This design was run with modified .lib files in place of the original ASAP7 PDK's. Gate delays, capacitances and power were changed (see the excerpt below), so these are not the results of the original ASAP7. The PDK's .lef, .gds and wire RC files are unchanged.

[config.mk]
export PLATFORM = asap7
export DESIGN_NAME = intr_entry_sequencer
export DESIGN_NICKNAME = d
export VERILOG_FILES = /design/src/rtl/intr_entry_sequencer_pkg.sv /design/src/rtl/intr_entry_sequencer_drain_timer.sv /design/src/rtl/intr_entry_sequencer.sv
export SDC_FILE = /design/constraint.sdc
export NUM_CORES = 1
export LEC_CHECK = 0
export ABC_AREA = 1
export BC_NLDM_LIB_FILES = /design/modified/asap7sc7p5t_AO_RVT_FF_nldm_211120.lib /design/modified/asap7sc7p5t_INVBUF_RVT_FF_nldm_220122.lib /design/modified/asap7sc7p5t_OA_RVT_FF_nldm_211120.lib /design/modified/asap7sc7p5t_SIMPLE_RVT_FF_nldm_211120.lib /design/modified/asap7sc7p5t_SEQ_RVT_FF_nldm_220123.lib
export BUFFER_PORTS_ARGS = -buffer_cell BUFx2_ASAP7_75t_R
export CAP_MARGIN = 0
export CELL_PAD_IN_SITES_DETAIL_PLACEMENT = 0
export CELL_PAD_IN_SITES_GLOBAL_PLACEMENT = 1
export CORE_MARGIN = 1.2
export CORE_UTILIZATION = 42
export CORNER = BC
export DETAILED_ROUTE_END_ITERATION = 7
export PLACE_DENSITY = 0.94
export RECOVER_POWER = 50
export SYNTH_ARGS = -nofsm -noshare
export SYNTH_HDL_FRONTEND = slang
export SYNTH_HIERARCHICAL = 1
export SYNTH_MINIMUM_KEEP_SIZE = 0
export SYNTH_SLANG_ARGS = --single-unit
[constraint.sdc]
# times in ps, capacitances in fF
create_clock -name clk -period 161 [get_ports clk]
set_clock_uncertainty 10 [all_clocks]
set_input_delay 24.15 -clock clk [delete_from_list [all_inputs] [get_ports clk]]
set_output_delay 24.15 -clock clk [all_outputs]
set_load 2 [all_outputs]
[src/rtl/intr_entry_sequencer_pkg.sv]
// Shared interrupt definitions: exception codes, SPR numbers, MSR bits and the
// sequencer state encoding used by the interrupt entry / rfi logic.
package intr_entry_sequencer_pkg;

  localparam int EXC_W_DEF = 4;

  typedef enum logic [EXC_W_DEF-1:0] {
    EXC_NONE  = 4'd0,
    EXC_DSI   = 4'd1,
    EXC_ISI   = 4'd2,
    EXC_DMISS = 4'd3,
    EXC_IMISS = 4'd4,
    EXC_TRAP  = 4'd5,
    EXC_PRIV  = 4'd6,
    EXC_ILLE  = 4'd7,
    EXC_SC    = 4'd8,
    EXC_DEV0  = 4'd9,
    EXC_DEV1  = 4'd10
  } excep_code_e;

  localparam logic [9:0] SPRN_SRR0 = 10'd26;
  localparam logic [9:0] SPRN_SRR1 = 10'd27;
  localparam logic [9:0] SPRN_DEAR = 10'd61;

  // Little-endian indices of the MSR bits cleared on interrupt entry.
  localparam int MSR_FP_BIT = 16;
  localparam int MSR_EE_BIT = 15;
  localparam int MSR_PR_BIT = 14;
  localparam logic [31:0] MSR_CLR_MASK_DEF =
    (32'd1 << MSR_FP_BIT) | (32'd1 << MSR_EE_BIT) | (32'd1 << MSR_PR_BIT);

  localparam logic [3:0] ST_IDLE  = 4'd0;
  localparam logic [3:0] ST_DRAIN = 4'd1;
  localparam logic [3:0] ST_SAVE0 = 4'd2;
  localparam logic [3:0] ST_SAVE1 = 4'd3;
  localparam logic [3:0] ST_SAVE2 = 4'd4;
  localparam logic [3:0] ST_ENTER = 4'd5;
  localparam logic [3:0] ST_RFI0  = 4'd6;
  localparam logic [3:0] ST_RFI1  = 4'd7;
  localparam logic [3:0] ST_RFI2  = 4'd8;

  // Data-side faults also record the faulting effective address in DEAR.
  function automatic logic needs_dear(input logic [EXC_W_DEF-1:0] code);
    return (code == EXC_DSI) || (code == EXC_DMISS);
  endfunction

endpackage

[src/rtl/intr_entry_sequencer_drain_timer.sv]
// Saturating drain counter: counts cycles spent waiting for the pipeline to
// empty and flags when the forced-entry limit is reached.
module intr_drain_timer #(
  parameter int DRAIN_MAX = 8
) (
  input  logic clk,
  input  logic rst,
  input  logic en,
  input  logic clear,
  output logic done
);

  localparam int CW = (DRAIN_MAX > 1) ? $clog2(DRAIN_MAX) : 1;

  logic [CW-1:0] count;

  assign done = (count == CW'(DRAIN_MAX - 1));

  always_ff @(posedge clk) begin
    if (rst || clear) begin
      count <= '0;
    end else if (en && !done) begin
      count <= count + 1'b1;
    end
  end

endmodule

[src/rtl/intr_entry_sequencer.sv]
// Interrupt entry and rfi sequencer: drains the pipe, saves context into
// SRR0/SRR1/DEAR, vectors the PC and restores state on rfi.
module intr_entry_sequencer
  import intr_entry_sequencer_pkg::*;
#(
  parameter int          EXC_W        = EXC_W_DEF,
  parameter int          DRAIN_MAX    = 8,
  parameter logic [31:0] MSR_CLR_MASK = MSR_CLR_MASK_DEF
) (
  input  logic             clk,
  input  logic             rst,
  input  logic [EXC_W-1:0] excep_code,
  input  logic [31:0]      intr_entry_addr,
  input  logic [31:0]      epc,
  input  logic [31:0]      fault_addr,
  input  logic [31:0]      msr_in,
  input  logic             pipe_empty,
  input  logic             rfi_req,
  output logic [9:0]       spr_addr,
  output logic [31:0]      spr_wd,
  output logic             spr_wr,
  input  logic [31:0]      spr_rd,
  output logic             stall,
  output logic             flush,
  output logic             pc_wr,
  output logic [31:0]      pc_wd,
  output logic             msr_wr,
  output logic [31:0]      msr_wd,
  output logic             ack,
  output logic             rfi_ack,
  output logic             busy
);

  logic [3:0]       state;
  logic [3:0]       state_d;
  logic [EXC_W-1:0] code_q;
  logic [31:0]      epc_q;
  logic [31:0]      fault_q;
  logic [31:0]      msr_q;
  logic [31:0]      entry_q;
  logic [31:0]      pc_buf;
  logic [31:0]      msr_buf;
  logic             drain_done;
  logic             drain_exit;
  logic             code_is_sc;
  logic             code_has_dear;

  assign code_is_sc    = (code_q == EXC_W'(EXC_SC));
  assign code_has_dear = needs_dear(EXC_W_DEF'(code_q));
  assign drain_exit    = (state == ST_DRAIN) && (pipe_empty || drain_done);

  intr_drain_timer #(.DRAIN_MAX(DRAIN_MAX)) u_drain_timer (
    .clk   (clk),
    .rst   (rst),
    .en    (state == ST_DRAIN),
    .clear (drain_exit),
    .done  (drain_done)
  );

  always_comb begin
    state_d = state;
    case (state)
      ST_IDLE: begin
        if (excep_code != '0) state_d = ST_DRAIN;
        else if (rfi_req)     state_d = ST_RFI0;
      end
      ST_DRAIN: if (drain_exit) state_d = ST_SAVE0;
      ST_SAVE0: state_d = ST_SAVE1;
      ST_SAVE1: state_d = code_has_dear ? ST_SAVE2 : ST_ENTER;
      ST_SAVE2: state_d = ST_ENTER;
      ST_ENTER: state_d = ST_IDLE;
      ST_RFI0:  state_d = ST_RFI1;
      ST_RFI1:  state_d = ST_RFI2;
      ST_RFI2:  state_d = ST_IDLE;
      default:  state_d = ST_IDLE;
    endcase
  end

  always_ff @(posedge clk) begin
    if (rst) begin
      state   <= ST_IDLE;
      code_q  <= '0;
      epc_q   <= '0;
      fault_q <= '0;
      msr_q   <= '0;
      entry_q <= '0;
      pc_buf  <= '0;
      msr_buf <= '0;
    end else begin
      state <= state_d;
      if (state == ST_IDLE && excep_code != '0) begin
        code_q  <= excep_code;
        epc_q   <= epc;
        fault_q <= fault_addr;
        msr_q   <= msr_in;
        entry_q <= intr_entry_addr;
      end
      if (state == ST_RFI0) pc_buf  <= spr_rd;
      if (state == ST_RFI1) msr_buf <= spr_rd;
    end
  end

  // Outputs are forced low while rst is high so an aborted save never lands.
  always_comb begin
    spr_addr = '0;
    spr_wd   = '0;
    spr_wr   = 1'b0;
    flush    = 1'b0;
    pc_wr    = 1'b0;
    pc_wd    = '0;
    msr_wr   = 1'b0;
    msr_wd   = '0;
    ack      = 1'b0;
    rfi_ack  = 1'b0;
    if (!rst) begin
      case (state)
        ST_DRAIN: flush = 1'b1;
        ST_SAVE0: begin
          spr_wr   = 1'b1;
          spr_addr = SPRN_SRR0;
          spr_wd   = code_is_sc ? (epc_q + 32'd4) : epc_q;
        end
        ST_SAVE1: begin
          spr_wr   = 1'b1;
          spr_addr = SPRN_SRR1;
          spr_wd   = msr_q;
        end
        ST_SAVE2: begin
          spr_wr   = 1'b1;
          spr_addr = SPRN_DEAR;
          spr_wd   = fault_q;
        end
        ST_ENTER: begin
          pc_wr  = 1'b1;
          pc_wd  = entry_q;
          msr_wr = 1'b1;
          msr_wd = msr_q & ~MSR_CLR_MASK;
          ack    = 1'b1;
        end
        ST_RFI0: spr_addr = SPRN_SRR0;
        ST_RFI1: spr_addr = SPRN_SRR1;
        ST_RFI2: begin
          pc_wr   = 1'b1;
          pc_wd   = {pc_buf[31:2], 2'b00};
          msr_wr  = 1'b1;
          msr_wd  = msr_buf;
          rfi_ack = 1'b1;
        end
        default: ;
      endcase
    end
  end

  assign busy  = (state != ST_IDLE) && !rst;
  assign stall = busy;

endmodule

[asap7_excerpts/config.mk]
# Excerpt of asap7/config.mk
# The design's config.mk overrides what is set with ?=.
export DONT_USE_CELLS          = *x1p*_ASAP7* *xp*_ASAP7*
export DONT_USE_CELLS          += SDF* ICG*
export MIN_ROUTING_LAYER       ?= M2
export MIN_CLK_ROUTING_LAYER   ?= M4
export MAX_ROUTING_LAYER       ?= M7
[asap7_excerpts/tech.lef]
# Excerpt of asap7/lef/asap7_tech_1x_201209.lef
LAYER M1
  TYPE ROUTING ;
  DIRECTION VERTICAL ;
  PITCH 0.036 ;
  WIDTH 0.018 ;
END M1
LAYER M2
  TYPE ROUTING ;
  DIRECTION HORIZONTAL ;
  WIDTH 0.018 ;
  PITCH 0.045 0.036 ;
END M2
LAYER M3
  TYPE ROUTING ;
  DIRECTION VERTICAL ;
  PITCH 0.036 ;
  WIDTH 0.018 ;
END M3
LAYER M4
  TYPE ROUTING ;
  DIRECTION HORIZONTAL ;
  PITCH 0.048 ;
  WIDTH 0.024 ;
END M4
LAYER M5
  TYPE ROUTING ;
  DIRECTION VERTICAL ;
  PITCH 0.048 ;
  WIDTH 0.024 ;
END M5
LAYER M6
  TYPE ROUTING ;
  DIRECTION HORIZONTAL ;
  PITCH 0.064 ;
  WIDTH 0.032 ;
END M6
LAYER M7
  TYPE ROUTING ;
  DIRECTION VERTICAL ;
  PITCH 0.064 ;
  WIDTH 0.032 ;
  TYPE ROUTING ;
  DIRECTION VERTICAL ;
END M7
# Excerpt of asap7/lef/asap7sc7p5t_28_R_1x_220121a.lef
SITE asap7sc7p5t
  CLASS CORE ;
  SIZE 0.054 BY 0.270 ;
END asap7sc7p5t
[asap7_excerpts/setRC.tcl]
# Excerpt of asap7/setRC.tcl
# kohm/um and fF/um, for estimates until the routed wires are extracted.
set_layer_rc -layer M2 -resistance 4.62311E-02 -capacitance 1.84542E-01
set_layer_rc -layer M3 -resistance 3.63251E-02 -capacitance 1.53955E-01
set_layer_rc -layer M4 -resistance 2.03083E-02 -capacitance 1.89434E-01
set_layer_rc -layer M5 -resistance 1.93005E-02 -capacitance 1.71593E-01
set_layer_rc -layer M6 -resistance 1.18619E-02 -capacitance 1.76146E-01
set_layer_rc -layer M7 -resistance 1.25311E-02 -capacitance 1.47030E-01
set_wire_rc -signal -resistance 3.23151E-02 -capacitance 1.73323E-01
set_wire_rc -clock -resistance 5.13971E-02 -capacitance 1.44549E-01
[asap7_excerpts/modified/cells.lib]
/* modified .lib (not the original values) */
/* Excerpt of the modified library that the flow read. It holds, for a selection of cell families,
   the type with the most total area after synthesis of run 1. Some cells of the worst setup path
   after layout of run 1 are included. Some of that path's arcs have their delay table, with only
   the index points near the path's slews and loads. Of an arc's conditions, only those that set its
   delay on the path are kept. Further tables are examples, with their first few index points only.
   Units and nominal conditions, the same in each file, are given once. Other cells, attributes and
   tables are omitted. */
/* /design/modified/asap7sc7p5t_AO_RVT_FF_nldm_211120.lib (modified) */
library (asap7sc7p5t_AO_RVT_FF_nldm_211120) {
  delay_model : table_lookup;
  capacitive_load_unit (1,ff);
  leakage_power_unit : "1pW";
  time_unit : "1ps";
  voltage_unit : "1V";
  nom_voltage : 0.77;
  lu_table_template (delay_template_7x7_x1) {
    variable_1 : input_net_transition;
    variable_2 : total_output_net_capacitance;
  }
  cell (AO32x1_ASAP7_75t_R) {
    area : 0.11664;
    leakage_power () {
      value : 91.5857;
    }
    pin (Y) {
      direction : output;
      function : "(A1 * A2 * A3) + (B1 * B2)";
      max_capacitance : 46.08;
      timing () {
        related_pin : "B1";
        timing_sense : positive_unate;
        timing_type : combinational;
        when : "(A1 * A2 * !A3 * B2)";
        cell_fall (delay_template_7x7_x1) {
          index_1 ("5, 10");
          index_2 ("1.44, 2.88");
          values ( \
            "15.321, 18.0775", \
            "16.2127, 18.9566" \
          );
        }
      }
    }
    pin (A1) {
      direction : input;
      capacitance : 0.49478;
    }
    pin (A2) {
      direction : input;
      capacitance : 0.418066;
    }
    pin (A3) {
      direction : input;
      capacitance : 0.460529;
    }
    pin (B1) {
      direction : input;
      capacitance : 0.432459;
    }
    pin (B2) {
      direction : input;
      capacitance : 0.394349;
    }
  }
}
/* /design/modified/asap7sc7p5t_INVBUF_RVT_FF_nldm_220122.lib (modified) */
library (asap7sc7p5t_INVBUF_RVT_FF_nldm_211120) {
  lu_table_template (delay_template_7x7_x1) {
    variable_1 : input_net_transition;
    variable_2 : total_output_net_capacitance;
  }
  power_lut_template (power_template_7x7_x1) {
    variable_1 : input_transition_time;
    variable_2 : total_output_net_capacitance;
  }
  cell (BUFx12f_ASAP7_75t_R) {
    area : 0.26244;
    pin (Y) {
      direction : output;
      function : "A";
      max_capacitance : 368.64;
      timing () {
        related_pin : "A";
        timing_sense : positive_unate;
        timing_type : combinational;
        cell_fall (delay_template_7x7_x1) {
          index_1 ("5, 10");
          index_2 ("5.76, 11.52");
          values ( \
            "11.3944, 13.019", \
            "12.885, 14.5108" \
          );
        }
      }
    }
    pin (A) {
      direction : input;
      capacitance : 2.78387;
    }
  }
  cell (BUFx2_ASAP7_75t_R) {
    area : 0.0729;
    leakage_power () {
      value : 132.207;
    }
    pin (Y) {
      direction : output;
      function : "A";
      max_capacitance : 92.16;
    }
    pin (A) {
      direction : input;
      capacitance : 0.617435;
    }
  }
  cell (BUFx3_ASAP7_75t_R) {
    area : 0.08748;
    pin (Y) {
      direction : output;
      function : "A";
      max_capacitance : 92.16;
      timing () {
        related_pin : "A";
        timing_sense : positive_unate;
        timing_type : combinational;
        cell_fall (delay_template_7x7_x1) {
          index_1 ("5, 10");
          index_2 ("1.44, 2.88");
          values ( \
            "11.323, 12.8207", \
            "12.824, 14.3227" \
          );
        }
      }
    }
    pin (A) {
      direction : input;
      capacitance : 0.742059;
    }
  }
  cell (BUFx6f_ASAP7_75t_R) {
    area : 0.1458;
    pin (Y) {
      direction : output;
      function : "A";
      max_capacitance : 184.32;
      timing () {
        related_pin : "A";
        timing_sense : positive_unate;
        timing_type : combinational;
        cell_fall (delay_template_7x7_x1) {
          index_1 ("5, 10, 20");
          index_2 ("2.88, 5.76");
          values ( \
            "10.8458, 12.3625", \
            "12.4295, 13.9352", \
            "15.2898, 16.8188" \
          );
        }
      }
    }
    pin (A) {
      direction : input;
      capacitance : 1.42648;
    }
  }
  cell (INVx1_ASAP7_75t_R) {
    area : 0.04374;
    leakage_power () {
      value : 43.3795;
    }
    pin (Y) {
      direction : output;
      function : "!A";
      max_capacitance : 46.08;
      timing () {
        related_pin : "A";
        timing_sense : negative_unate;
        timing_type : combinational;
        cell_rise (delay_template_7x7_x1) {
          index_1 ("5, 10, 20");
          index_2 ("0.72, 1.44, 2.88");
          values ( \
            "3.08884, 4.26332, 6.56316", \
            "3.96784, 5.26345, 7.55292", \
            "5.2118, 6.93276, 9.64458" \
          );
        }
      }
      internal_power () {
        related_pin : "A";
        rise_power (power_template_7x7_x1) {
          index_1 ("5, 10, 20");
          index_2 ("0.72, 1.44");
          values ( \
            "0.16392, 0.168822", \
            "0.157827, 0.160777", \
            "0.159955, 0.161108" \
          );
        }
      }
    }
    pin (A) {
      direction : input;
      capacitance : 0.55381;
    }
  }
}
/* /design/modified/asap7sc7p5t_OA_RVT_FF_nldm_211120.lib (modified) */
library (asap7sc7p5t_OA_RVT_FF_nldm_211120) {
  lu_table_template (delay_template_7x7_x1) {
    variable_1 : input_net_transition;
    variable_2 : total_output_net_capacitance;
  }
  power_lut_template (power_template_7x7_x1) {
    variable_1 : input_transition_time;
    variable_2 : total_output_net_capacitance;
  }
  cell (OA21x2_ASAP7_75t_R) {
    area : 0.10206;
    leakage_power () {
      value : 147.991;
    }
    pin (Y) {
      direction : output;
      function : "(A1 * B) + (A2 * B)";
      max_capacitance : 92.16;
      timing () {
        related_pin : "A1";
        timing_sense : positive_unate;
        timing_type : combinational;
        cell_rise (delay_template_7x7_x1) {
          index_1 ("5, 10");
          index_2 ("1.44, 2.88");
          values ( \
            "11.8351, 13.75", \
            "12.941, 14.8563" \
          );
        }
      }
      internal_power () {
        related_pin : "B";
        when : "(!A1 * A2)";
        rise_power (power_template_7x7_x1) {
          index_1 ("5, 10");
          index_2 ("1.44, 2.88");
          values ( \
            "0.283008, 0.296105", \
            "0.275318, 0.287546" \
          );
        }
      }
    }
    pin (A1) {
      direction : input;
      capacitance : 0.482318;
    }
    pin (A2) {
      direction : input;
      capacitance : 0.505822;
    }
    pin (B) {
      direction : input;
      capacitance : 0.49633;
    }
  }
}
/* /design/modified/asap7sc7p5t_SIMPLE_RVT_FF_nldm_211120.lib (modified) */
library (asap7sc7p5t_SIMPLE_RVT_FF_nldm_250407) {
  lu_table_template (delay_template_7x7) {
    variable_1 : input_net_transition;
    variable_2 : total_output_net_capacitance;
  }
  cell (AND3x1_ASAP7_75t_R) {
    area : 0.08748;
    cell_leakage_power : 118.003;
    leakage_power () {
      value : 118.003;
    }
    pin (Y) {
      direction : output;
      function : "(A * B * C)";
      max_capacitance : 46.08;
      timing () {
        related_pin : "A";
        timing_sense : positive_unate;
        timing_type : combinational;
        cell_rise (delay_template_7x7) {
          index_1 ("5, 10");
          index_2 ("0.72, 1.44");
          values ( \
            "17.4775, 20.318", \
            "18.8708, 21.6956" \
          );
        }
      }
    }
    pin (A) {
      direction : input;
      capacitance : 0.535724;
    }
    pin (B) {
      direction : input;
      capacitance : 0.502207;
    }
    pin (C) {
      direction : input;
      capacitance : 0.529242;
    }
  }
  cell (NAND2x1_ASAP7_75t_R) {
    area : 0.08748;
    cell_leakage_power : 120.488;
    leakage_power () {
      value : 120.488;
    }
    pin (Y) {
      direction : output;
      function : "(!A) + (!B)";
      max_capacitance : 46.08;
    }
    pin (A) {
      direction : input;
      capacitance : 0.787655;
    }
    pin (B) {
      direction : input;
      capacitance : 0.788801;
    }
  }
  cell (NAND2x2_ASAP7_75t_R) {
    area : 0.1458;
    pin (Y) {
      direction : output;
      function : "(!A) + (!B)";
      max_capacitance : 92.16;
      timing () {
        related_pin : "A";
        timing_sense : negative_unate;
        timing_type : combinational;
        cell_rise (delay_template_7x7) {
          index_1 ("5, 10, 20, 40");
          index_2 ("1.44, 2.88, 5.76");
          values ( \
            "5.23752, 6.60951, 9.27268", \
            "6.35706, 7.73738, 10.4175", \
            "8.31314, 9.96533, 12.7615", \
            "11.1366, 13.2615, 16.9077" \
          );
        }
      }
    }
    pin (A) {
      direction : input;
      capacitance : 1.53234;
    }
    pin (B) {
      direction : input;
      capacitance : 1.62188;
    }
  }
  cell (NOR2x1_ASAP7_75t_R) {
    area : 0.08748;
    cell_leakage_power : 47.2491;
    leakage_power () {
      value : 47.2491;
    }
    pin (Y) {
      direction : output;
      function : "(!A * !B)";
      max_capacitance : 46.08;
    }
    pin (A) {
      direction : input;
      capacitance : 0.795291;
    }
    pin (B) {
      direction : input;
      capacitance : 0.806059;
    }
  }
  cell (NOR2x2_ASAP7_75t_R) {
    area : 0.1458;
    pin (Y) {
      direction : output;
      function : "(!A * !B)";
      max_capacitance : 92.16;
      timing () {
        related_pin : "B";
        timing_sense : negative_unate;
        timing_type : combinational;
        cell_fall (delay_template_7x7) {
          index_1 ("5, 10, 20, 40");
          index_2 ("1.44, 2.88, 5.76");
          values ( \
            "5.45736, 7.16845, 10.4091", \
            "6.70257, 8.54366, 11.822", \
            "8.30954, 10.7443, 14.6445", \
            "10.4596, 13.6246, 18.7236" \
          );
        }
      }
    }
    pin (A) {
      direction : input;
      capacitance : 1.53907;
    }
    pin (B) {
      direction : input;
      capacitance : 1.6254;
    }
  }
  cell (OR4x1_ASAP7_75t_R) {
    area : 0.10206;
    cell_leakage_power : 105.167;
    leakage_power () {
      value : 105.167;
    }
    pin (Y) {
      direction : output;
      function : "(A) + (B) + (C) + (D)";
      max_capacitance : 46.08;
      timing () {
        related_pin : "A";
        timing_sense : positive_unate;
        timing_type : combinational;
        cell_rise (delay_template_7x7) {
          index_1 ("5, 10");
          index_2 ("0.72, 1.44, 2.88");
          values ( \
            "6.44422, 7.77478, 10.2701", \
            "7.36499, 8.69715, 11.1998" \
          );
        }
      }
    }
    pin (A) {
      direction : input;
      capacitance : 0.486128;
    }
    pin (B) {
      direction : input;
      capacitance : 0.454097;
    }
    pin (C) {
      direction : input;
      capacitance : 0.453127;
    }
    pin (D) {
      direction : input;
      capacitance : 0.466528;
    }
  }
  cell (TIELOx1_ASAP7_75t_R) {
    area : 0.04374;
    cell_leakage_power : 1.43888;
    leakage_power () {
      value : 1.43888;
    }
    pin (L) {
      direction : output;
      function : "0";
    }
  }
  cell (XOR2x2_ASAP7_75t_R) {
    area : 0.16038;
    cell_leakage_power : 175.069;
    leakage_power () {
      value : 175.069;
    }
    pin (Y) {
      direction : output;
      function : "(A * !B) + (!A * B)";
      max_capacitance : 92.16;
      timing () {
        related_pin : "A";
        timing_sense : non_unate;
        timing_type : combinational;
        cell_rise (delay_template_7x7) {
          index_1 ("5, 10");
          index_2 ("1.44, 2.88");
          values ( \
            "16.6643, 18.5294", \
            "17.7229, 19.5909" \
          );
        }
      }
    }
    pin (A) {
      direction : input;
      capacitance : 0.726953;
    }
    pin (B) {
      direction : input;
      capacitance : 0.78967;
    }
  }
}
/* /design/modified/asap7sc7p5t_SEQ_RVT_FF_nldm_220123.lib (modified) */
library (asap7sc7p5t_SEQ_RVT_FF_nldm_220123) {
  lu_table_template (delay_template_7x7) {
    variable_1 : input_net_transition;
    variable_2 : total_output_net_capacitance;
  }
  power_lut_template (passive_power_template_7x1) {
    variable_1 : input_transition_time;
  }
  cell (DFFHQNx1_ASAP7_75t_R) {
    area : 0.2916;
    leakage_power () {
      value : 147.684;
    }
    pin (QN) {
      direction : output;
      function : "IQN";
      max_capacitance : 46.08;
    }
    pin (CLK) {
      direction : input;
      capacitance : 0.563771;
      internal_power () {
        when : "(!D * !QN)";
        fall_power (passive_power_template_7x1) {
          index_1 ("5, 10, 20");
          values ( \
            "0.656944, 0.651641, 0.646922" \
          );
        }
      }
    }
    pin (D) {
      direction : input;
      capacitance : 0.671058;
    }
    ff (IQN,IQNN) {
      clocked_on : "CLK";
      next_state : "!D";
    }
  }
  cell (DFFHQNx2_ASAP7_75t_R) {
    area : 0.30618;
    pin (QN) {
      direction : output;
      function : "IQN";
      max_capacitance : 92.16;
      timing () {
        related_pin : "CLK";
        timing_sense : non_unate;
        timing_type : rising_edge;
        cell_fall (delay_template_7x7) {
          index_1 ("10, 20");
          index_2 ("2.88, 5.76");
          values ( \
            "28.2331, 32.2779", \
            "29.9279, 33.9723" \
          );
        }
      }
    }
    pin (CLK) {
      direction : input;
      capacitance : 0.563716;
    }
    pin (D) {
      direction : input;
      capacitance : 0.671277;
    }
    ff (IQN,IQNN) {
      clocked_on : "CLK";
      next_state : "!D";
    }
  }
}
The following results are with the modified .lib, not the original.
Cells and area after synthesis of run 1, for the excerpt's cell types --
Instances and area:
- DFFHQNx1 | number 201, area of all instances 58.612 um^2
- OA21x2 | number 382, area of all instances 38.987 um^2
- INVx1 | number 264, area of all instances 11.547 um^2
- AO32x1 | number 90, area of all instances 10.498 um^2
- NAND2x1 | number 92, area of all instances 8.048 um^2
- BUFx2 | number 96, area of all instances 6.998 um^2
- NOR2x1 | number 58, area of all instances 5.074 um^2
- OR4x1 | number 15, area of all instances 1.531 um^2
- XOR2x2 | number 7, area of all instances 1.123 um^2
- BUFx6f | number 7, area of all instances 1.021 um^2
- NAND2x2 | number 4, area of all instances 0.583 um^2
- BUFx3 | number 5, area of all instances 0.437 um^2
- NOR2x2 | number 3, area of all instances 0.437 um^2
- AND3x1 | number 4, area of all instances 0.350 um^2
- BUFx12f | number 1, area of all instances 0.262 um^2
- TIELOx1 | number 1, area of all instances 0.044 um^2
- types not in the excerpt (14) | number 105, area of all instances 12.247 um^2
- all cells | number 1335, area of all instances 157.799 um^2

Cell delays on the worst setup path of the routed design of run 1 --
Extracted parasitics: loads include the wires, and delays are computed at the effective capacitance, not at the whole load.
Launch: path kind reg2out, clock arrival at the launching flip-flop 68.5 ps
Arc by arc:
- DFFHQNx2 | arc CLK->QN, edge in and out rise->fall, wire delay to the input 0.0 ps, input slew 12.8 ps, load 5.25 fF, cell delay 31.8 ps, output arrival 100.4 ps
- NAND2x2 | arc A->Y, edge in and out fall->rise, wire delay to the input 0.4 ps, input slew 17.6 ps, load 5.50 fF, cell delay 11.7 ps, output arrival 112.4 ps
- NOR2x2 | arc B->Y, edge in and out rise->fall, wire delay to the input 0.8 ps, input slew 16.2 ps, load 3.64 fF, cell delay 10.6 ps, output arrival 123.8 ps
- BUFx6f | arc A->Y, edge in and out fall->fall, wire delay to the input 0.8 ps, input slew 13.4 ps, load 5.30 fF, cell delay 14.0 ps, output arrival 138.6 ps
- BUFx12f | arc A->Y, edge in and out fall->fall, wire delay to the input 1.6 ps, input slew 9.6 ps, load 9.20 fF, cell delay 13.1 ps, output arrival 153.3 ps
- BUFx6f | arc A->Y, edge in and out fall->fall, wire delay to the input 1.6 ps, input slew 9.6 ps, load 3.85 fF, cell delay 12.7 ps, output arrival 167.6 ps
- AO32x1 | arc B1->Y, edge in and out fall->fall, wire delay to the input 0.3 ps, input slew 6.4 ps, load 1.75 fF, cell delay 16.0 ps, output arrival 184.0 ps
- BUFx3 | arc A->Y, edge in and out fall->fall, wire delay to the input 0.3 ps, input slew 9.4 ps, load 2.57 fF, cell delay 13.7 ps, output arrival 198.0 ps
End of the path: arrival time 198.3 ps, data required time 126.9 ps, path slack -71.5 ps

The following results are with the modified .lib, not the original.
==> results.cfg, run 1 <==
[routing]
drtAntennaViolNets = 0
routed_wl_mm = 6.609
vias = 18090
firstDrtPassIters = 4
drc_errors = 0
drt_iter0_markers = 350
vias_per_cell = 7.193
wl_per_cell_microns = 2.628

[floorplan]
initial_core_util_pct = 42.58
placementRows = 71
ios = 282
die_h_microns = 21.78
die-area_sq_um = 474.5
fp.dieW_microns = 21.78
coreArea_sq_um = 370.6

[final_layout]
fin_nets = 2524
syn_to_final_growth_pct = 62.81
mostFrequentLayoutCells = BUFx2, OA21x2, INVx1
fillerInstances = 1478
num_antenna_cells = 0
layout_commonest_cell = BUFx2
fin_area_sq_um = 256.9
multi_input_area_sq_um = 80.86
seqCellArea_sq_um = 58.66
drive_above_1_share_pct = 67.43

[min_path]
hp-class = in -> reg
worstHoldStart = intr_entry_addr[15]
worstHoldPathCells = 6
hold_end = entry_q[15]

[placed_design]
place_hpwl_mm = 3.414
post_dp_cell_area_sq_um = 180.5
finalWeightedCongestion = 0.6289
port-buffer-count = 277

[critical_path]
arrival_ps = 198
path_common_cell = BUFx6f
worstPathMaxFanout = 5
cp_num_buf_inv = 4
cp_data_required_time_ps = 127
critPathTopFamily = buffers and inverters
reg2reg_from = state[2]
cpPeakStageDelay_ps = 32
worst_path_max_delay_cell = DFFHQNx2
r2r_end = entry_q[17]
ff2ff_path_depth = 12
cp-end-kind = primary output
crit_type = reg -> out
reg2reg_slack_ps = -36
start_kind = flip-flop
crit_chain = NAND2x2 -> NOR2x2 -> BUFx6f -> BUFx12f -> BUFx6f -> AO32x1 -> BUFx3

[run_status]
outcome = complete, but fails checks
failed_checks = negative setup slack

[cts]
cts_root_buf = BUFx4
clock_path_buffers = 3
clk_pin_slew_ps = 14
clock_latency_ps = 69
ctsHtreeMaxLevel = 1
cts_tree = built
cts_num_sinks = 201
cts_made_buffers = 24

[synthesis]
synth_comb_area_leader = compound AO/OA/AOI/OAI gates
synthCells = 1335
ys_seq_area_share_pct = 37.14
synth-main-ff-cell = DFFHQNx1
synth-simple-area-share_pct = 12.48
synth-adder-area-share_pct = 0
synth_compound_area_share_pct = 36.60
synth-xor-area-share_pct = 0.7114
synth.yosys.warnings = 33
synth_seq_cells = 201
synth_area_per_cell_sq_um = 0.1182
yosys.cell_types.count = 30
netlist_area_sq_um = 157.8
ys_async_sr_fraction_pct = 0

[grt]
grt_max_degree = 161
grt.total_usage_pct = 12.76
grt_pass1_vias = 14070
grt_overflow = 0
grt_first_pass_wirelength_mm = 7.774

[power_and_ir_drop]
powerDensity_mw_per_mm2 = 47690
ir_worst_vdd_mv = 14.77
total_power_w = 0.01225
power.leakage_nw = 238.7

[run]
maxCapViolCount = 0

[timing]
hold_viol = 0
setup_viol = 262
fin_ws_ps = -71.48
tightest_slew_ps = 196.2
rsz0062_at_grt = yes
post-route-period-util_pct = 144.4
slew_headroom_pct = 38.70
post-route-min-period_ps = 232.5
fmaxAchievable_mhz = 4301
slew_viol_final = 0
[per-layer routing]
metal | up-vias | global-route usage (%) | routed length (microns)
M1 | 6477 | - | -
M2 | 9467 | 28.10 | 1960
M3 | 1815 | 26.20 | 3377
M4 | 325 | 3.669 | 919
M5 | 4 | 4.057 | 348
M6 | 2 | 0 | 1
M7 | - | 0 | 2
[Yosys cell counts (2+ instances only)]
library cell / n / area share [%]
OA21x2: 382 / 25
INVx1: 264 / 7.3
DFFHQNx1: 201 / 37
BUFx2: 96 / 4.4
NAND2x1: 92 / 5.1
AO32x1: 90 / 6.7
NOR2x1: 58 / 3.2
AOI21x1: 37 / 2.7
NAND3x1: 16 / 1.6
OR4x1: 15 / 0.97
AO21x1: 14 / 0.78
OAI21x1: 12 / 0.89
OA211x2: 9 / 0.67
BUFx6f: 7 / 0.65
XOR2x2: 7 / 0.71
OR3x1: 6 / 0.33
BUFx3: 5 / 0.28
AND3x1: 4 / 0.22
NAND2x2: 4 / 0.37
NOR2x2: 3 / 0.28
AND2x2: 2 / 0.11
INVx2: 2 / 0.074
NOR3x1: 2 / 0.20
[metrics by stage]
step | hold WS (ps) | utilization [%] | setup TNS [ps] | setup WS (ps) | cells
floorplan | 16.14 | - | 0 | 13.90 | 1338
global placement | 16.93 | 48.71 | -4.534 | -2.421 | 1711
detailed placement | 18.25 | 48.71 | -9.943 | -4.558 | 1711
CTS | -32.43 | 59.91 | -7220 | -67.85 | 2152
global route | -0.2752 | 69.32 | -10895 | -76.49 | 2515
finish | 2.126 | 69.32 | -10268 | -71.48 | 2515
[flip-flops by register name, indices dropped and copies added, names as in the netlist]
name,flops
code_q,4
u_drain_timer/count,3
state,4
msr_q,32
epc_q,32
msr_buf,32
pc_buf,30
fault_q,32
entry_q,32
[power by group]
group	internal (W)	switching (W)	leakage, nW	total, W
registers	0.00272	0.000306	32.0	0.00303
logic	0.00455	0.00273	200	0.00728
clock network	0.00118	0.000772	7.21	0.00195
total	0.00845	0.00381	239	0.0123
[final cells by class]
| class | count | share of cell area (%) |
|---|---|---|
| inverters | 267 | 4.744 |
| repair inverters | 2 | 0.1022 |
| well taps | 142 | 1.612 |
| repair buffers | 1098 | 36.91 |
| clock inverters | 11 | 0.1986 |
| tie cells | 4 | 0.06810 |
| clock buffers | 32 | 2.060 |
| multi-input cells | 758 | 31.47 |
| flip-flops and latches | 201 | 22.83 |
[tightest hold or removal path, cell delays in order]
cell    delay [ps]
BUFx2           10
BUFx2           12
BUFx2           11
BUFx2           11
OA21x2          12
OA21x2           9
[cells by family (layout without fill, tap and decap cells)]
logic type / count (synthesis) / after routing
flip-flops: 201 / 201
buffers and inverters: 377 / 1410
XOR/XNOR: 7 / 7
AND/OR/NAND/NOR: 203 / 205
AO/OA/AOI/OAI: 546 / 546
other: 1 / 4
[worst max path at each step]
stage	from	endpoint	slack, ps	cells past startpoint
6_report	state[0]	msr_wd[8]	-71	7
2_1_floorplan	state[2]	pc_wd[21]	14	8
5_1_grt	epc_q[2]	spr_wd[23]	-76	10
4_1_cts	epc_q[5]	spr_wd[15]	-68	10
3_5_place_dp	epc_q[2]	spr_wd[23]	-5	10
3_3_place_gp	epc_q[2]	spr_wd[23]	-2	10
[repair_timing]
action	4_1_cts	5_1_grt
gates resized for setup	210	148
hold buffers	359	294
gates cloned	18	34
setup buffers	21	36
pin swaps	76	133
hold endpoints to repair	201	141
endpoints found under the setup margin	110	265
Note: power is estimated with default switching activity, not from simulation.
==> inputs of run 2 (changes only) <==
--- a/config.mk
+++ b/config.mk
@@ -15,6 +15,7 @@
 export CORE_UTILIZATION = 42
 export CORNER = BC
 export DETAILED_ROUTE_END_ITERATION = 7
+export GPL_TIMING_DRIVEN = 0
 export PLACE_DENSITY = 0.94
 export RECOVER_POWER = 50
 export SYNTH_ARGS = -nofsm -noshare
@@ -22,3 +23,4 @@
 export SYNTH_HIERARCHICAL = 1
 export SYNTH_MINIMUM_KEEP_SIZE = 0
 export SYNTH_SLANG_ARGS = --single-unit
+export TNS_END_PERCENT = 1
The following results are with the modified .lib, not the original.
==> results.cfg, run 2 (synthesis results as in run 1) <==
[power_and_ir_drop]
p_seq_share_pct = 30.6
sw_frac_of_total_pct = 32.99
internal-power_w = 0.006615
p_switching_w = 0.003257
power.leakage_nw = 206.0
total_power_w = 0.009872
ir_worst_vdd_mv = 13.61
power_frac_clock_pct = 18.8
powerDensity_mw_per_mm2 = 40800
power_frac_comb_pct = 50.6

[placed_design]
place_ws_ps = -30.90
finalWeightedCongestion = 0.6094
port-buffer-count = 277
place_hpwl_mm = 3.893

[cts]
cts_num_sinks = 201
cts_made_buffers = 25
clock_path_buffers = 3
ctsHtreeMaxLevel = 1
cts_tree = built
clk_pin_slew_ps = 12
clock_latency_ps = 68
cts_root_buf = BUFx4

[timing]
fmaxAchievable_mhz = 4332
rsz0062_at_grt = yes
hold_viol = 0
post-route-min-period_ps = 230.8
tightest_slew_ps = 48.18
post-route-period-util_pct = 143.4
slew_viol_final = 0
slew_headroom_pct = 84.94
hold_ws_ps = 1.139
setup_viol = 245
fin_ws_ps = -69.83

[routing]
drc_errors = 0
routed_wl_mm = 5.913
vias_per_cell = 6.903
drt_iter0_markers = 326
drtAntennaViolNets = 0
wl_per_cell_microns = 2.379
vias = 17160
firstDrtPassIters = 4

[critical_path]
cpPeakStageDelay_ps = 25
worst_path_max_delay_cell = DFFHQNx1
crit_type = reg -> out
reg2reg_slack_ps = -24
worstPathMaxFanout = 6
ff2ff_path_depth = 7
r2r_end = entry_q[23]
critPathTopFamily = simple AND/OR/NAND/NOR gates
cp_data_required_time_ps = 127
reg2reg_from = state[1]
path_common_cell = NOR2x2
cp_num_buf_inv = 3
cp-end-kind = primary output
arrival_ps = 197
crit_chain = INVx2 -> NAND2x2 -> NOR2x2 -> BUFx6f -> NAND3x2 -> NOR2x2 -> XOR2x2 -> NAND2x1 -> AOI21x1 -> BUFx3
start_kind = flip-flop

[grt]
grt_pass1_vias = 14280
grt_max_degree = 15
grt.total_usage_pct = 12.67
grt_first_pass_wirelength_mm = 7.669
grt_overflow = 0

[run_status]
outcome = complete, but fails checks
failed_checks = negative setup slack

[final_layout]
mostFrequentLayoutCells = BUFx2, OA21x2, INVx1
syn_to_final_growth_pct = 53.32
layout_commonest_cell = BUFx2
multi_input_area_sq_um = 80.69
fin_nets = 2494
drive_above_1_share_pct = 66.64
num_antenna_cells = 0
seqCellArea_sq_um = 58.66
fillerInstances = 1714

[run]
maxCapViolCount = 0

[floorplan]
placementRows = 71
fp.dieW_microns = 21.78
coreArea_sq_um = 370.6
die-area_sq_um = 474.5
initial_core_util_pct = 42.58
die_h_microns = 21.78
ios = 282

[min_path]
worstHoldPathCells = 6
worstHoldStart = intr_entry_addr[22]
hold_end = entry_q[22]
hp-class = in -> reg
-- run 2: changes by cell type in the layout (fill, tap and decap cells not counted), moves of 7 or more --
| cell | before | now |
|---|---|---|
| BUFx6f | 76 | 18 |
| BUFx12f | 34 | 3 |
| NAND2x2 | 22 | 15 |
| BUFx2 | 833 | 1000 |
| INVx1 | 257 | 264 |
| BUFx3 | 147 | 49 |
-- run 2: worst max-delay path by stage --
stage | startpoint | to | slack, ps | depth (start not counted)
after floorplan | state[2] | pc_wd[21] | 14 | 8
final | code_q[3] | spr_wd[16] | -70 | 10
after detailed placement | rst | pc_wd[6] | -31 | 7
after global placement | rst | pc_wd[8] | -30 | 7
after global routing | epc_q[6] | spr_wd[28] | -76 | 11
after CTS | epc_q[5] | spr_wd[28] | -69 | 11
-- run 2: tightest hold or removal path, cell delays in order --
cell,delay [ps]
BUFx2,10
BUFx2,11
BUFx2,11
BUFx2,11
OA21x2,11
OA21x2,8
-- run 2: power by group through the flow --
stage          sequential [W]  clock (W)  combinational (W)
2_1_floorplan         0.00302          0            0.00332
3_3_place_gp          0.00305          0            0.00399
3_5_place_dp          0.00306          0            0.00402
4_1_cts               0.00301    0.00184            0.00458
5_1_grt               0.00305    0.00191            0.00513
6_report              0.00302    0.00186            0.00499
-- run 2: final cells by class --
type / count / area share (%)
inverters: 267 / 4.923
clock inverters: 13 / 0.2832
well taps: 142 / 1.711
flip-flops and latches: 201 / 24.24
multi-input cells: 756 / 33.35
plain buffers: 109 / 4.038
repair buffers: 962 / 29.32
clock buffers: 32 / 2.055
tie cells: 4 / 0.07232
-- run 2: through the flow --
stage                     cell area [sq um]  std cells  utilization [%]  setup TNS [ps]
after floorplan                       157.9       1338                -               0
after global placement                182.3       1757            49.18           -2064
after detailed placement              182.3       1757            49.18           -2157
after CTS                             218.4       2175            58.94           -6158
after global routing                  241.9       2486            65.28          -10306
final                                 241.9       2486            65.28           -8905
-- run 2: what timing repair did --
action | 4_1_cts | 5_1_grt
hold buffers | 363 | 310
setup buffers | 11 | 1
gates resized for setup | 91 | 27
pin swaps | 25 | 12
endpoints found under the hold margin | 200 | 146
endpoints found under the setup margin | 144 | 201
-- run 2: routing by layer --
layer	up-vias	routed length (microns)	track usage (%)
M1	6412	-	-
M2	8969	1840	26.77
M3	1508	3064	27.30
M4	270	742	3.798
M5	2	265	3.386
M6	0	0	0
M7	-	0	0
==> inputs of run 3 (changes only) <==
--- a/config.mk
+++ b/config.mk
@@ -5,19 +5,19 @@
 export SDC_FILE = /design/constraint.sdc
 export NUM_CORES = 1
 export LEC_CHECK = 0
-export ABC_AREA = 1
 export BC_NLDM_LIB_FILES = /design/modified/asap7sc7p5t_AO_RVT_FF_nldm_211120.lib /design/modified/asap7sc7p5t_INVBUF_RVT_FF_nldm_220122.lib /design/modified/asap7sc7p5t_OA_RVT_FF_nldm_211120.lib /design/modified/asap7sc7p5t_SIMPLE_RVT_FF_nldm_211120.lib /design/modified/asap7sc7p5t_SEQ_RVT_FF_nldm_220123.lib
 export BUFFER_PORTS_ARGS = -buffer_cell BUFx2_ASAP7_75t_R
 export CAP_MARGIN = 0
 export CELL_PAD_IN_SITES_DETAIL_PLACEMENT = 0
 export CELL_PAD_IN_SITES_GLOBAL_PLACEMENT = 1
 export CORE_MARGIN = 1.2
-export CORE_UTILIZATION = 42
+export CORE_UTILIZATION = 43
 export CORNER = BC
 export DETAILED_ROUTE_END_ITERATION = 7
 export GPL_TIMING_DRIVEN = 0
 export PLACE_DENSITY = 0.94
 export RECOVER_POWER = 50
+export SLEW_MARGIN = 20
 export SYNTH_ARGS = -nofsm -noshare
 export SYNTH_HDL_FRONTEND = slang
 export SYNTH_HIERARCHICAL = 1
The following results are with the modified .lib, not the original.
==> results.cfg, run 3 <==
[final_layout]
drive_above_1_share_pct = 69.31
fin_nets = 2181
fin_area_sq_um = 226.3
layout_commonest_cell = BUFx2
mostFrequentLayoutCells = BUFx2, NAND2x1, OA211x2
num_antenna_cells = 0
syn_to_final_growth_pct = 46.31

[cts]
cts_num_sinks = 201
cts_root_buf = BUFx4
cts_made_buffers = 25
clock_latency_ps = 67
clock_path_buffers = 3
cts_tree = built
ctsHtreeMaxLevel = 1
clk_pin_slew_ps = 13

[timing]
post-route-period-util_pct = 151.1
hold_viol = 0
setup_viol = 245
tns_ps = -10702
tightest_slew_ps = 45.11
slew_viol_final = 0
post-route-min-period_ps = 243.3
rsz0062_at_grt = yes
slew_headroom_pct = 85.90
hold_ws_ps = 8.972
fin_ws_ps = -82.35
fmaxAchievable_mhz = 4109

[synthesis]
synth-main-ff-cell = DFFHQNx1
synth_most_common_cell = BUFx2
ys_async_sr_fraction_pct = 0
synthCells = 1176
synth_seq_cells = 201
netlist_area_sq_um = 154.7
synth_area_leaders = DFFHQNx1, OA211x2, BUFx2
synth_area_leader_cell = DFFHQNx1
synth.yosys.warnings = 33
synth_area_per_cell_sq_um = 0.1315
ys_seq_area_share_pct = 37.90
yosys-top-cells-count = BUFx2, DFFHQNx1, NAND2x1
synth_top_area_share_pct = 37.90
yosys.cell_types.count = 34

[critical_path]
start_kind = flip-flop
worstPathMaxFanout = 10
ff2ff_path_depth = 8
cp-end-kind = primary output
cp_data_required_time_ps = 127
arrival_ps = 209
crit_type = reg -> out

[grt]
grt_pass1_vias = 13280
grt_first_pass_wirelength_mm = 7.145
grt_max_degree = 12
grt.total_usage_pct = 12.31
grt_overflow = 0

[routing]
drtAntennaViolNets = 0
drt_iter0_markers = 273
drc_errors = 0
vias_per_cell = 7.014
drt-m2-wl_mm = 1.761
top_layer_used = M6
wl_m3_mm = 2.640
vias = 15210
route.m4.wl_microns = 656
wl_per_cell_microns = 2.435
routed_wl_mm = 5.280
firstDrtPassIters = 4

[min_path]
hp-class = in -> reg
worstHoldPathCells = 6

[run]
maxCapViolCount = 0

[run_status]
failed_checks = negative setup slack
outcome = complete, but fails checks

[power_and_ir_drop]
powerDensity_mw_per_mm2 = 44640
power.leakage_nw = 196.9
ir_worst_vdd_mv = 13.60

[floorplan]
placementRows = 69
ios = 282
die_h_microns = 21.37
initial_core_util_pct = 43.93
coreArea_sq_um = 352.1
fp.dieW_microns = 21.37
die-area_sq_um = 456.5

[placed_design]
place_hpwl_mm = 3.510
port-buffer-count = 277
finalWeightedCongestion = 0.5826
post_dp_cell_area_sq_um = 179.0
run 3: through the flow:
stage          std cells  power [W]  utilization [%]  setup WS [ps]
2_1_floorplan       1179   0.006820                -         -1.600
3_3_place_gp        1594   0.007503            50.85         -36.78
3_5_place_dp        1594   0.007534            50.85         -36.24
4_1_cts             1994   0.009767            60.28         -83.31
5_1_grt             2168    0.01036            64.27         -90.51
6_report            2168    0.01010            64.27         -82.35
run 3: timing repair:
action / in CTS / in global routing
gates resized for setup: 57 / 63
setup endpoints to repair: 243 / 254
pin swaps: 20 / 7
hold endpoints to repair: 201 / 153
setup buffers: 22 / 2
gates cloned: 1 / 1
hold buffers: 334 / 173
run 3: layer usage:
layer | GRT usage (%) | vias up
M1 | - | 5696
M2 | 26.69 | 8031
M3 | 26.03 | 1260
M4 | 3.969 | 218
M5 | 2.909 | 2
M6 | 0 | 0
M7 | 0 | -
run 3: worst paths after layout:
| check | endpoint | slack, ps | from |
|---|---|---|---|
| setup reg to reg | entry_q[18] | -34 | state[1] |
| hold / removal | code_q[3] | 9 | excep_code[3] |
| setup / recovery | spr_wd[2] | -82 | state[3] |
| hold reg to reg | u_drain_timer/count[0] | 21 | u_drain_timer/count[0] |
run 3: kinds of logic (layout without fill, tap and decap cells):
| family | count (synthesis) | in the layout | share of synthesized area (%) |
|---|---|---|---|
| AND/OR/NAND/NOR | 301 | 301 | 17.73 |
| AO/OA/AOI/OAI | 333 | 333 | 27.14 |
| XOR/XNOR | 23 | 23 | 2.385 |
| buffers and inverters | 317 | 1168 | 14.82 |
| flip-flops | 201 | 201 | 37.90 |
| other | 1 | 4 | 0.02828 |
run 3: power breakdown:
group          internal, W  switching [W]  leakage, nW  total [W]
clock              0.00104       0.000767         6.68    0.00181
sequential         0.00272       0.000624         32.2    0.00334
combinational      0.00314        0.00181          158    0.00495
total              0.00690        0.00320          197     0.0101
run 3: critical path, cell delays in order, from the launching register on:
cell	delay, ps
DFFHQNx2	32
NAND2x1	15
OR3x1	10
BUFx2	16
BUFx4f	19
OA222x2	21
NOR2x1	8
BUFx2	17
run 3: layout make-up:
cell class	count	area, sq um
flip-flops and latches	201	58.74
tie cells	4	0.1750
plain buffers	295	23.33
multi-input cells	657	73.28
inverters	19	0.8894
clock inverters	15	1.123
clock buffers	29	4.622
well taps	138	4.024
fillers	1624	125.8
repair buffers	810	60.11
